===== src/rtl/dual_port_ram_disp.sv =====
// dual_port_ram_disp: true dual-port RAM with registered reads, deterministic
// write-collision and read-during-write behaviour, a clear sequence after
// reset, and a 4-digit multiplexed seven-segment display of both ports.
module dual_port_ram_disp #(
    parameter int DATA_W   = 4,
    parameter int ADDR_W   = 4,
    parameter int RDW_MODE = 0,
    parameter int SCAN_DIV = 50000
) (
    input  logic              clk,
    input  logic              rst,
    input  logic              we_a,
    input  logic              oe_a,
    input  logic [ADDR_W-1:0] addr_a,
    input  logic [DATA_W-1:0] din_a,
    output logic [DATA_W-1:0] dout_a,
    input  logic              we_b,
    input  logic              oe_b,
    input  logic [ADDR_W-1:0] addr_b,
    input  logic [DATA_W-1:0] din_b,
    output logic [DATA_W-1:0] dout_b,
    output logic              busy,
    output logic              collision,
    output logic [3:0]        sm_wei,
    output logic [7:0]        sm_duan
);

    localparam int DEPTH = 1 << ADDR_W;
    localparam int DIV_W = (SCAN_DIV > 2) ? $clog2(SCAN_DIV) : 1;

    typedef enum logic {CLEAR, RUN} state_t;

    state_t            state;
    state_t            state_next;
    logic [ADDR_W-1:0] clr_addr;
    logic [DATA_W-1:0] mem [DEPTH];
    logic [DATA_W-1:0] rd_a;
    logic [DATA_W-1:0] rd_b;
    logic              wr_collide;
    logic [DIV_W-1:0]  div_cnt;
    logic [1:0]        digit;
    logic [3:0]        nibble;

    function automatic logic [7:0] hex_to_seg(input logic [3:0] v);
        case (v)
            4'h0: return 8'hC0;
            4'h1: return 8'hF9;
            4'h2: return 8'hA4;
            4'h3: return 8'hB0;
            4'h4: return 8'h99;
            4'h5: return 8'h92;
            4'h6: return 8'h82;
            4'h7: return 8'hF8;
            4'h8: return 8'h80;
            4'h9: return 8'h90;
            4'hA: return 8'h88;
            4'hB: return 8'h83;
            4'hC: return 8'hC6;
            4'hD: return 8'hA1;
            4'hE: return 8'h86;
            default: return 8'h8E;
        endcase
    endfunction

    assign busy       = (state == CLEAR);
    assign wr_collide = we_a && we_b && (addr_a == addr_b);

    // State register; reset always restarts the clear sequence
    always_ff @(posedge clk) begin
        if (rst) state <= CLEAR;
        else     state <= state_next;
    end

    // Leave CLEAR on the edge that wipes the last word
    always_comb begin
        state_next = state;
        if (state == CLEAR && clr_addr == '1) state_next = RUN;
    end

    // Clear address walks through every word while clearing, parked at 0 in reset
    always_ff @(posedge clk) begin
        if (rst)                 clr_addr <= '0;
        else if (state == CLEAR) clr_addr <= clr_addr + 1'b1;
    end

    // Memory writes; port A is written last so it wins a same-address collision
    always_ff @(posedge clk) begin
        if (!rst) begin
            if (state == CLEAR) begin
                mem[clr_addr] <= '0;
            end else begin
                if (we_b) mem[addr_b] <= din_b;
                if (we_a) mem[addr_a] <= din_a;
            end
        end
    end

    // Read data source: old contents, or the word being stored when forwarding new data
    always_comb begin
        rd_a = mem[addr_a];
        rd_b = mem[addr_b];
        if (RDW_MODE != 0) begin
            if (we_b && addr_b == addr_a) rd_a = din_b;
            if (we_a)                     rd_a = din_a;
            if (we_b)                     rd_b = din_b;
            if (we_a && addr_a == addr_b) rd_b = din_a;
        end
    end

    // Registered read ports and collision flag, held at zero while clearing
    always_ff @(posedge clk) begin
        if (rst || state == CLEAR) begin
            dout_a    <= '0;
            dout_b    <= '0;
            collision <= 1'b0;
        end else begin
            dout_a    <= oe_a ? rd_a : '0;
            dout_b    <= oe_b ? rd_b : '0;
            collision <= wr_collide;
        end
    end

    // Scan divider: each digit stays selected for SCAN_DIV cycles
    always_ff @(posedge clk) begin
        if (rst) begin
            div_cnt <= '0;
            digit   <= 2'd0;
        end else if (div_cnt == DIV_W'(SCAN_DIV - 1)) begin
            div_cnt <= '0;
            digit   <= digit + 2'd1;
        end else begin
            div_cnt <= div_cnt + 1'b1;
        end
    end

    // Pick the low nibble shown by the current digit, zero-extending narrow fields
    always_comb begin
        nibble = 4'h0;
        case (digit)
            2'd0:    nibble = 4'(dout_a);
            2'd1:    nibble = 4'(dout_b);
            2'd2:    nibble = 4'(addr_a);
            default: nibble = 4'(addr_b);
        endcase
    end

    // Registered digit select and segment pattern, both active-low
    always_ff @(posedge clk) begin
        if (rst) begin
            sm_wei  <= 4'hF;
            sm_duan <= 8'hFF;
        end else begin
            sm_wei  <= ~(4'b0001 << digit);
            sm_duan <= hex_to_seg(nibble);
        end
    end

endmodule


===== config.mk =====
export PLATFORM = asap7
export DESIGN_NAME = dual_port_ram_disp
export DESIGN_NICKNAME = d
export VERILOG_FILES = /design/src/rtl/dual_port_ram_disp.sv
export SDC_FILE = /design/constraint.sdc
export NUM_CORES = 1
export LEC_CHECK = 0
export ABC_AREA = 1
export BUFFER_PORTS_ARGS = -buffer_cell BUFx3_ASAP7_75t_R
export CELL_PAD_IN_SITES_DETAIL_PLACEMENT = 2
export CELL_PAD_IN_SITES_GLOBAL_PLACEMENT = 2
export CORE_ASPECT_RATIO = 0.8
export CORE_MARGIN = 1
export CORE_UTILIZATION = 35
export CORNER = BC
export DETAILED_ROUTE_END_ITERATION = 16
export GPL_TIMING_DRIVEN = 0
export PLACE_DENSITY = 0.77
export REMOVE_ABC_BUFFERS = 1
export SLEW_MARGIN = 20
export SYNTH_ARGS = -nofsm -noshare
export SYNTH_HDL_FRONTEND = slang
export SYNTH_SLANG_ARGS = --single-unit

===== constraint.sdc =====
# times in ps, capacitances in fF
create_clock -name clk -period 210 [get_ports clk]
set_input_delay 31.5 -clock clk [delete_from_list [all_inputs] [get_ports clk]]
set_output_delay 31.5 -clock clk [all_outputs]
set_load 2 [all_outputs]

* Word-level counts from Yosys, hierarchy flattened *
Memories as Yosys holds them, arrays and structs flattened. A register that Yosys moved wholly into a read port is not among the register bits.
Cells that the tools add are included.

word-level totals
  bits in writable memories = 64
  word-level logic and storage cells = 46
  flip-flop bits (word level) = 36
  input port bits = 22
  memories kept = 2
  memory bits (read-only) = 112

memory list
  memory            words  width  rd ports  clocked after memory_dff  write ports  line  source
  (name not given)  16     7      1         1                         0            45    case (v)
  mem               16     4      2         2                         2            36    logic [DATA_W-1:0] mem [DEPTH];

operators by class
  shift operators = 1
  equality and inequality tests = 5
  reduce and logical (&&, ||, !) cells = 9
  bitwise logic cells = 4
  multiplexer cells = 15
  $add $sub $neg = 3

operators with widths
  operator                 count
  $add A16 B1 Y16 const B  1
  $eq A16 B16 Y1 const B   1
  $mux W1                  12
  $pmux W4 S3              1
  $mux W4                  2
  $reduce_or A2 Y1         3
  $add A4 B1 Y4 const B    1
  $eq A4 B4 Y1             1
  $eq A4 B4 Y1 const B     1
  $not A4 Y4               1
  $reduce_or A4 Y1         1
  $shl A1 B2 Y4 const A    1
  $logic_and A1 B1 Y1      3
  $not A1 Y1               3
  $add A2 B1 Y2 const B    1
  $eq A2 B1 Y1 const B     1
  $eq A2 B2 Y1 const B     1
  $logic_not A2 Y1         1
  $logic_or A1 B1 Y1       1

* Logic depth before layout (Yosys ltp) *
Gate-level depths: netlist (run 1).

  depth in word-level cells = 6
  gate-level depth with buffers = 10
  mapped depth without buffers = 9

* Least setup slack after synthesis (run 1) *
Ideal clock, no wire load.

  path kind = register to register
  start = reg state
  end = mem mem[9][0]
  path buffers = 1
  stages on the path, launching flop included = 10
  setup time = 13.8 ps
  slack = -4.2 ps
  arrival time = 200.4 ps
  cell sequence = DFFHQNx1 > NOR2x2 > NAND2x2 > BUFx12f > NAND2x1 > AOI21x1 > NAND2x2 > OAI21x1 > NAND2x1 > OAI21x1

RTL lines
  item                    line  source
  start, declared         33    state_t state;
  start signal, assigned  71    else state <= state_next;
  end, declared           36

==> results.yml, run 1 <==
grt:
  grt_pass1_wl_um: 4500
  grt_pass1_vias: 7965
  overflow: 0
  grt_max_degree: 33
  grt_usage_pct: 9.46
synth:
  yosys_warnings: 1
  yosys.area.top_type_share_pct: 29.0
  syn_area_um2: 107
  synth_cell_types: 28
  synthMostInstantiatedCell: "AO21x1"
  synth-async-reset-ratio_pct: 0
  yosys.area.top_type: "DFFHQNx1"
  synthTopCellsByCount: "AO21x1 (136), NAND2x1 (135), INVx1 (127)"
  avgSynthCellArea_um2: 0.115
  synthFlopType: "DFFHQNx1"
  ys_ff_latch: 107
  yosysSeqAreaShare_pct: 29.0
  syn_inst: 933
  synth_area_leaders: "DFFHQNx1 (29%), OAI21x1 (12%), AO21x1 (11%), NAND2x1 (11%), NOR2x1 (8.0%)"
route:
  drc: 0
  detail-route-antenna-nets: 0
  drt-total-wl_um: 2940
  vias: 8255
  wl_per_cell_um: 2.57
  dr.pass1.iters: 3
  drt_iter0_drc: 165
  via_per_inst: 7.22
worst_setup_path:
  cp_cell_sequence: "NOR2x2 -> NAND2x2 -> BUFx6f -> NAND2x2 -> OAI21x1 -> NAND2x2 -> OAI21x1 -> BUFx6f -> NAND2x1 -> OAI21x1"
  r2r_start: "state"
  cp-end-kind: "register"
  slowest_delay_ps: 48
  r2r_cells: 10
  endpoint: "mem[8][0]"
  crit_path_start_kind: "register"
  worstPathArrival_ps: 261
  r2r-end: "mem[8][0]"
  startpoint: "state"
  crit_type: "reg -> reg"
  critPathRequiredTime_ps: 252
  reg2reg_slack_ps: -9
  slowest_stage: "DFFHQNx2"
  worstPathMaxFanout: 8
placed_design:
  dp_slack_ps: -95.0
  dp_hpwl_um: 1930
  placed_area_um2: 111
  dp.cells: 1047
  place_congestion: 0.582
  portBuffers: 42
clock_network:
  clock_latency_ps: 52
  htreeDepth: 3
  clock-root-buffer: "BUFx4"
  cts_inserted_buffers: 9
  clk_pin_slew_ps: 25
  cts_tree: "done"
  cts_buffer_depth: 2
  clock-sinks: 107
floorplan:
  core_area_um2: 301
  ios: 44
  fp.dieArea_um2: 381
  die_w_um: 21.6
  start_util_pct: 35.7
  die_h_um: 17.7
  rows: 57
timing:
  worst_pin_slew_ps: 163
  fin_skew_ps: 3.77
  hold_viol: 0
  fin_crit_ps: 219
  relSlewSlack_pct: 49.0
  finalSetupViolCount: 61
  fin_crit_sh_pct: 104
  rsz0062_at_grt: "true"
  hold_ws_ps: 2.53
  slew_violations: 0
  setup_ws_ps: -8.73
  max_freq_ghz: 4.57
final_layout:
  n_antenna_cell: 0
  area_growth_syn_to_layout_pct: 16.5
  design_area_um2: 125
  drive_gt1_share_pct: 24.7
  final_cells: 1144
  nets: 1048
power:
  irDropWorstVdd_uv: 4590
  power.density_nw_per_um2: 13900
  finalPower_mw: 1.74
  p_leak_nw: 87.6
outcome:
  violations: "negative setup slack"
  status: "finished with violations"
job:
  max-cap-violations: 0
worst_hold_path:
  hp-class: "in -> reg"
## cell families (layout without fill, tap and decap cells)
logic type                after synthesis  in the layout  share of synthesized area, %
xor gates and xnor gates                7              7                          1.04
DFF                                   107            107                          29.0
AOI/OAI and AO/OA                     328            328                          32.5
buffers and inverters                 171            252                          8.52
other                                   1              1                        0.0407
and+or+nand+nor                       319            335                          28.8
## cells in the final DEF (no fill, tap or decap), types with 6 or more instances in the layout
cell and count:
NAND2x2 69, BUFx3 75, NOR2x2 10, AND3x1 18, BUFx4 9, BUFx6f 27
OAI21x1 106, NOR2x1 93, OA21x2 20, INVx1 124, AOI21x1 32, AO21x1 135
XNOR2x2 6, AOI22x1 32, NAND2x1 109, AND2x2 9, DFFHQNx1 104, NAND3x1 11
## sequential cells by signal, summed over array words and instances (netlist names)
register,count
mem,64
div_cnt,16
dout_b,4
dout_a,4
state,1
collision,1
sm_wei,4
clr_addr,4
sm_duan,7
digit,2
## per-stage QoR
| step | setup TNS (ps) | utilization, % |
|---|---|---|
| floorplan | -1862 | - |
| detailed placement | -7092 | 36.9 |
| global placement | -7107 | 36.9 |
| CTS | -182 | 40.8 |
| global route | -690 | 41.6 |
| finish | -297 | 41.6 |
## area by class of cell
type,instances,area (um^2)
sequential,107,31.2
fill,1905,176
timing repair buffer,108,11.2
tap,114,3.32
multi-input combinational,670,71.4
tie,1,0.0437
inverter,129,5.74
clock inverter,3,0.510
clock buffer,12,1.71
## how the worst min path moves through the flow
stage | from | endpoint | slack (ps) | depth (start not counted)
2_1_floorplan | rst | digit[1] | 26 | 1
3_3_place_gp | mem[9][1] | mem[9][1] | 35 | 1
3_5_place_dp | mem[5][3] | mem[5][3] | 35 | 1
4_1_cts | oe_b | dout_b[3] | 0.2 | 3
5_1_grt | oe_b | dout_b[3] | 0.6 | 3
6_report | oe_b | dout_b[3] | 3 | 3
## metal layers
layer	routed length (um)	global-route usage, %
M2	1320	23.9
M4	156	1.77
M3	1430	18.8
M7	0	0
M5	36	1.44
M6	0	0
## report_power, final
group / leakage [nW] / internal, mW / total, mW / switching, mW
Combinational: 70.1 / 0.131 / 0.322 / 0.191
Clock: 1.70 / 0.222 / 0.506 / 0.285
Sequential: 15.8 / 0.851 / 0.910 / 0.0589
## timing repair
item | 4_1_cts | 5_1_grt
resized for setup | 45 | 22
endpoints found under the hold margin | 9 | 0
cloned | 16 | 0
pin swaps | 49 | 24
hold buffers | 4 | 0
endpoints found under the setup margin | 91 | 83
setup buffers | 51 | 9
## worst max-delay path, delay by kind of cell, from the launching register on
kind | cells | cell delay (ps)
AND/OR/NAND/NOR | 5 | 82
buffers and inverters | 2 | 36
flip-flops | 1 | 48
AO/OA/AOI/OAI | 3 | 33
Note: power is estimated with default switching activity, not from simulation.
==> run 2, diff against run 1 <==
--- a/config.mk
+++ b/config.mk
@@ -15,9 +15,9 @@
 export CORNER = BC
 export DETAILED_ROUTE_END_ITERATION = 16
 export GPL_TIMING_DRIVEN = 0
-export PLACE_DENSITY = 0.77
+export PLACE_DENSITY = 0.74
 export REMOVE_ABC_BUFFERS = 1
-export SLEW_MARGIN = 20
+export SLEW_MARGIN = 10
 export SYNTH_ARGS = -nofsm -noshare
 export SYNTH_HDL_FRONTEND = slang
 export SYNTH_SLANG_ARGS = --single-unit
==> constraint.sdc (replaced) <==
# times in ps, capacitances in fF
create_clock -name clk -period 264 [get_ports clk]
set_input_delay 39.6 -clock clk [delete_from_list [all_inputs] [get_ports clk]]
set_output_delay 39.6 -clock clk [all_outputs]
set_load 2 [all_outputs]
==> run 2 against run 1 <==
- first-iteration DRC count down 21%
- via count shrank 5.7%
- worst hold slack improved by 6.0 ps
- routed wire length down 6.3%
- flip-flop and latch count unchanged
- non-clock buffer count fell by 46
- core utilization is 3.1 points lower
- the flow now finishes without violations
- sequential share of layout area up 2.0 points
==> results.yml, run 2 (synthesized netlist as in run 1, its figures left out) <==
outcome:
  status: "finished clean"
route:
  drt_iter0_drc: 130
  detail-route-antenna-nets: 0
  vias: 7782
  dr.pass1.iters: 4
  via_per_inst: 7.19
  drt-total-wl_um: 2760
  drc: 0
  wl_per_cell_um: 2.55
worst_setup_path:
  slowest_stage: "DFFHQNx1"
  crit_type: "reg -> reg"
  cpLargestDelayFamily: "simple AND/OR/NAND/NOR gates"
  crit_path_start_kind: "register"
  worstPathMaxFanout: 12
  cp_cell_sequence: "NOR2x2 -> NAND2x2 -> NOR2x2 -> NAND2x2 -> OAI21x1 -> BUFx6f -> NAND2x1 -> OAI21x1"
  cp-end-kind: "register"
  slowest_delay_ps: 56
  worstPathArrival_ps: 304
  critPathBufInv: 1
  critPathRequiredTime_ps: 316
timing:
  slew_violations: 0
  max_freq_ghz: 3.97
  fin_crit_ps: 252
  hold_viol: 0
  fin_skew_ps: 5.29
  final.setup.tns_ps: 0
  rsz0062_at_grt: "false"
  fin_crit_sh_pct: 95.3
  finalSetupViolCount: 0
  worst_pin_slew_ps: 223
  relSlewSlack_pct: 30.3
floorplan:
  start_util_pct: 35.7
  ios: 44
  fp.dieArea_um2: 381
  rows: 57
  die_w_um: 21.6
  die_h_um: 17.7
  core_area_um2: 301
clock_network:
  cts_inserted_buffers: 9
  cts_buffer_depth: 2
  clk_pin_slew_ps: 25
  clock-sinks: 107
  clock-root-buffer: "BUFx4"
  htreeDepth: 3
  cts_tree: "done"
  clock_latency_ps: 53
final_layout:
  final_cell_mix: "AO21x1 (136), NAND2x1 (135), INVx1 (126)"
  regMostFlops: "mem"
  nFillCells: 1874
  utilization_pct: 38.5
  area_growth_syn_to_layout_pct: 7.88
  top_regs: "mem: 64 flops, div_cnt: 16 flops, sm_duan: 7 flops"
  n_antenna_cell: 0
  largest_reg_flops: 64
  drive_gt1_share_pct: 15.8
  nets: 986
  mostFrequentLayoutCell: "AO21x1"
  final_cells: 1083
placed_design:
  dp_hpwl_um: 1930
  dp.cells: 1047
  portBuffers: 42
  place_congestion: 0.561
worst_hold_path:
  hp-class: "in -> reg"
grt:
  grt_pass1_vias: 7309
  grt_usage_pct: 8.81
  overflow: 0
  grt_max_degree: 33
  grt_pass1_wl_um: 4130
power:
  power.density_nw_per_um2: 11900
  p_leak_nw: 76.9
  finalPower_mw: 1.38
  irDropWorstVdd_uv: 3780
job:
  max-cap-violations: 0
==> run 2: repair_timing <==
action / in CTS / in global routing
hold buffers: 1 / 0
resized for setup: 0 / 3
setup buffers: 3 / 16
endpoints found under the hold margin: 2 / 0
endpoints found under the setup margin: 55 / 70
pin swaps: 1 / 0
==> run 2: layout make-up <==
| cell class | instances | area (um^2) | share of cell area (%) |
|---|---|---|---|
| clock buffer | 13 | 1.78 | 1.53 |
| clock inverter | 3 | 0.306 | 0.264 |
| inverter | 129 | 5.69 | 4.91 |
| multi-input combinational | 654 | 67.1 | 57.9 |
| sequential | 107 | 31.2 | 26.9 |
| tap | 114 | 3.32 | 2.87 |
| tie | 1 | 0.0437 | 0.0377 |
| timing repair buffer | 62 | 6.46 | 5.57 |
==> run 2: where the power goes <==
group	total (mW)	leakage [nW]	switching [mW]	internal, mW
Combinational	0.249	59.4	0.147	0.102
Clock	0.407	1.74	0.225	0.181
Sequential	0.724	15.7	0.0465	0.677
==> run 2: metal layers <==
| layer | up-vias | part of all wire (%) | global-route usage, % | routed length [um] |
|---|---|---|---|---|
| M2 | 4406 | 46 | 22.5 | 1260 |
| M5 | 0 | 1.5 | 1.65 | 42 |
| M4 | 39 | 5.4 | 1.74 | 150 |
| M7 | - | 0 | 0 | 0 |
| M6 | 0 | 0 | 0 | 0 |
| M1 | 3102 | - | - | - |
| M3 | 235 | 47 | 17.0 | 1310 |
==> run 2: final timing paths <==
kind,startpoint,to,slack [ps],cells after the start
max,state,mem[13][3],12,8
min,addr_b[3],dout_b[3],9,3
max reg2reg,state,mem[13][3],12,8
min reg2reg,mem[13][0],mem[13][0],36,1
==> run 2: worst reg2reg max path: cells and delay by family, from the launching register on <==
kind	cells	stage delay (ps)
flip-flops	1	56
AO/OA/AOI/OAI	2	31
buffers and inverters	1	21
AND/OR/NAND/NOR	5	144
==> run 2: stage by stage <==
stage          cell area [um^2]  hold slack, ps  setup WS (ps)
2_1_floorplan               104            34.1           21.9
3_3_place_gp                111            34.8          -47.7
3_5_place_dp                111            35.2          -49.7
4_1_cts                     113            5.04           1.07
5_1_grt                     116            5.24           1.42
6_report                    116            8.55           12.4
==> run 3, diff against run 2 <==
--- a/config.mk
+++ b/config.mk
@@ -5,7 +5,6 @@
 export SDC_FILE = /design/constraint.sdc
 export NUM_CORES = 1
 export LEC_CHECK = 0
-export ABC_AREA = 1
 export BUFFER_PORTS_ARGS = -buffer_cell BUFx3_ASAP7_75t_R
 export CELL_PAD_IN_SITES_DETAIL_PLACEMENT = 2
 export CELL_PAD_IN_SITES_GLOBAL_PLACEMENT = 2
==> constraint.sdc (replaced) <==
# times in ps, capacitances in fF
create_clock -name clk -period 264 [get_ports clk]
set_input_delay 39.6 -clock clk [delete_from_list [all_inputs] [get_ports clk]]
set_output_delay 39.6 -clock clk [all_outputs]
set_load 0.5 [all_outputs]
==> run 3 against run 2 <==
- via count up 5.7%
- first-iteration DRC count up 33%
- flip-flop and latch count unchanged
- sequential share of layout area up 2.2 points
- clock skew down 0.65 ps
- largest power group unchanged
- final cell count down 6.7%
- design area down 7.6%
- clock power down 5.7%
- register-to-register slack better by 5 ps
- largest cell class unchanged
- critical path type unchanged
==> results.yml, run 3 <==
outcome:
  status: "finished clean"
job:
  max-cap-violations: 0
final_layout:
  drive_gt1_share_pct: 30.8
  regMostFlops: "mem"
  final_cell_mix: "OR3x1 (164), OA211x2 (128), NAND2x1 (111)"
  top_regs: "mem: 64 flops, div_cnt: 16 flops, sm_duan: 7 flops"
  largest_reg_flops: 64
  area_growth_syn_to_layout_pct: 5.03
  n_antenna_cell: 0
  nets: 915
  mostFrequentLayoutCell: "OR3x1"
placed_design:
  dp_hpwl_um: 2030
  place_congestion: 0.576
  dp_slack_ps: -28.9
  portBuffers: 42
synth:
  synth_cell_types: 33
  synth-async-reset-ratio_pct: 0
  synthMostInstantiatedCell: "OR3x1"
  yosysSeqAreaShare_pct: 30.6
  ys_ff_latch: 107
  synthTopCellsByCount: "OR3x1 (164), OA211x2 (128), NAND2x1 (111)"
  avgSynthCellArea_um2: 0.115
  yosys_warnings: 1
  yosys.area.top_type: "DFFHQNx1"
  syn_area_um2: 102
  yosys.area.top_type_share_pct: 30.6
  synthFlopType: "DFFHQNx1"
  syn_inst: 889
  synth_area_leaders: "DFFHQNx1 (31%), OA211x2 (15%), OR3x1 (14%), NAND2x1 (9.5%), INVx1 (4.5%)"
timing:
  hold_viol: 0
  fin_crit_ps: 247
  setup_ws_ps: 16.9
  slew_violations: 0
  hold_ws_ps: 6.37
  fin_skew_ps: 4.65
  worst_pin_slew_ps: 236
  rsz0062_at_grt: "false"
  fin_crit_sh_pct: 93.6
  max_freq_ghz: 4.05
  finalSetupViolCount: 0
  relSlewSlack_pct: 26.3
clock_network:
  cts_tree: "done"
  clock-sinks: 107
  cts_buffer_depth: 2
  clk_pin_slew_ps: 24
  clock-root-buffer: "BUFx4"
  clock_latency_ps: 52
  cts_inserted_buffers: 9
  htreeDepth: 3
route:
  via_per_inst: 8.14
  detail-route-antenna-nets: 0
  dr.pass1.iters: 4
  drc: 0
  wl_per_cell_um: 2.88
  drt-total-wl_um: 2910
  dr_wl_m3_um: 1380
  dr_wl_m4_um: 171
  routed.top_layer: "M5"
  drt_iter0_drc: 173
  vias: 8223
  wl_m2_um: 1330
floorplan:
  ios: 44
  die_w_um: 21.1
  start_util_pct: 35.5
  rows: 56
  core_area_um2: 287
  die_h_um: 17.3
  fp.dieArea_um2: 364
worst_setup_path:
  r2r_cells: 6
  reg2reg_slack_ps: 17
  r2r_start: "digit[1]"
  r2r-end: "sm_duan[3]"
  crit_path_start_kind: "register"
  worstPathArrival_ps: 292
  worstPathMaxFanout: 17
  critPathRequiredTime_ps: 309
  endpoint: "sm_duan[3]"
  cp-end-kind: "register"
  startpoint: "digit[1]"
  crit_type: "reg -> reg"
grt:
  overflow: 0
  grt_max_degree: 74
  grt_pass1_wl_um: 4350
  grt_usage_pct: 9.73
  grt_pass1_vias: 7654
power:
  p_leak_nw: 76.3
  irDropWorstVdd_uv: 5100
  power.density_nw_per_um2: 14700
worst_hold_path:
  hp-class: "in -> reg"
-- run 3: cell types whose count changed after synthesis, sizes merged, moves of 11 or more --
| cell | change |
|---|---|
| INV | -23 |
| OA211 | +128 |
| AOI21 | -24 |
| BUF | +11 |
| NAND2 | -50 |
| AOI22 | -32 |
| AND2 | +35 |
| AO21 | -115 |
| OR3 | +164 |
| NOR2 | -90 |
| AND3 | +26 |
| OAI21 | -103 |
-- run 3: worst min-delay path by stage --
stage / from / end / cells after the start
floorplan: rst / state / 1
global placement: mem[5][2] / mem[5][2] / 1
detailed placement: mem[5][2] / mem[5][2] / 1
CTS: we_b / collision / 2
global route: rst / state / 2
finish: rst / state / 2
-- run 3: logic make-up (layout without fill, tap and decap cells) --
group,after synthesis,count (layout),share of synthesized area [%]
xor+xnor,12,12,1.89
fa+ha+maj,1,1,0.129
compound gates,183,183,20.9
buf+inv,159,168,8.54
simple gates,426,426,37.9
other cells,1,1,0.0429
flops,107,107,30.6
-- run 3: routing by layer --
metal | track usage (%) | up-vias
M5 | 1.38 | 0
M6 | 0 | 0
M3 | 19.0 | 304
M7 | 0 | -
M4 | 1.90 | 33
M2 | 25.1 | 4763
M1 | - | 3123
-- run 3: report_power, final --
group | internal, mW | switching (mW)
sequential | 0.729 | 0.0578
combinational | 0.222 | 0.179
clock | 0.165 | 0.219
total | 1.12 | 0.456
-- run 3: through the flow --
stage	utilization [%]	cell area (um^2)	power (mW)	TNS, ps	std cells
5_1_grt	37.3	107	1.62	0	1010
3_5_place_dp	36.5	105	1.21	-1216	990
4_1_cts	37.2	107	1.57	0	1007
3_3_place_gp	36.5	105	1.21	-1201	990
2_1_floorplan	-	97.9	1.11	0	836
6_report	37.3	107	1.57	0	1010
-- run 3: repair_timing --
| action | 4_1_cts | 5_1_grt |
|---|---|---|
| hold buffers | 1 | 0 |
| setup endpoints to repair | 28 | 12 |
| resized for setup | 1 | 0 |
| setup buffers | 0 | 3 |
| hold endpoints to repair | 1 | 0 |
-- run 3: critical path: stages (launching register included) --
cell and delay, ps:
DFFHQNx1 76, INVx1 42, AND2x2 21, OA31x2 35, XOR2x2 32, AO21x1 13, OR2x2 13
-- run 3: area by class of cell --
class	instances	area [um^2]
well taps	112	3.27
tie cells	1	0.0437
flip-flops and latches	107	31.2
clock buffers	14	1.74
inverters	106	4.64
multi-input cells	622	62.0
repair buffers	46	4.01
clock inverters	2	0.175
fillers	1791	180
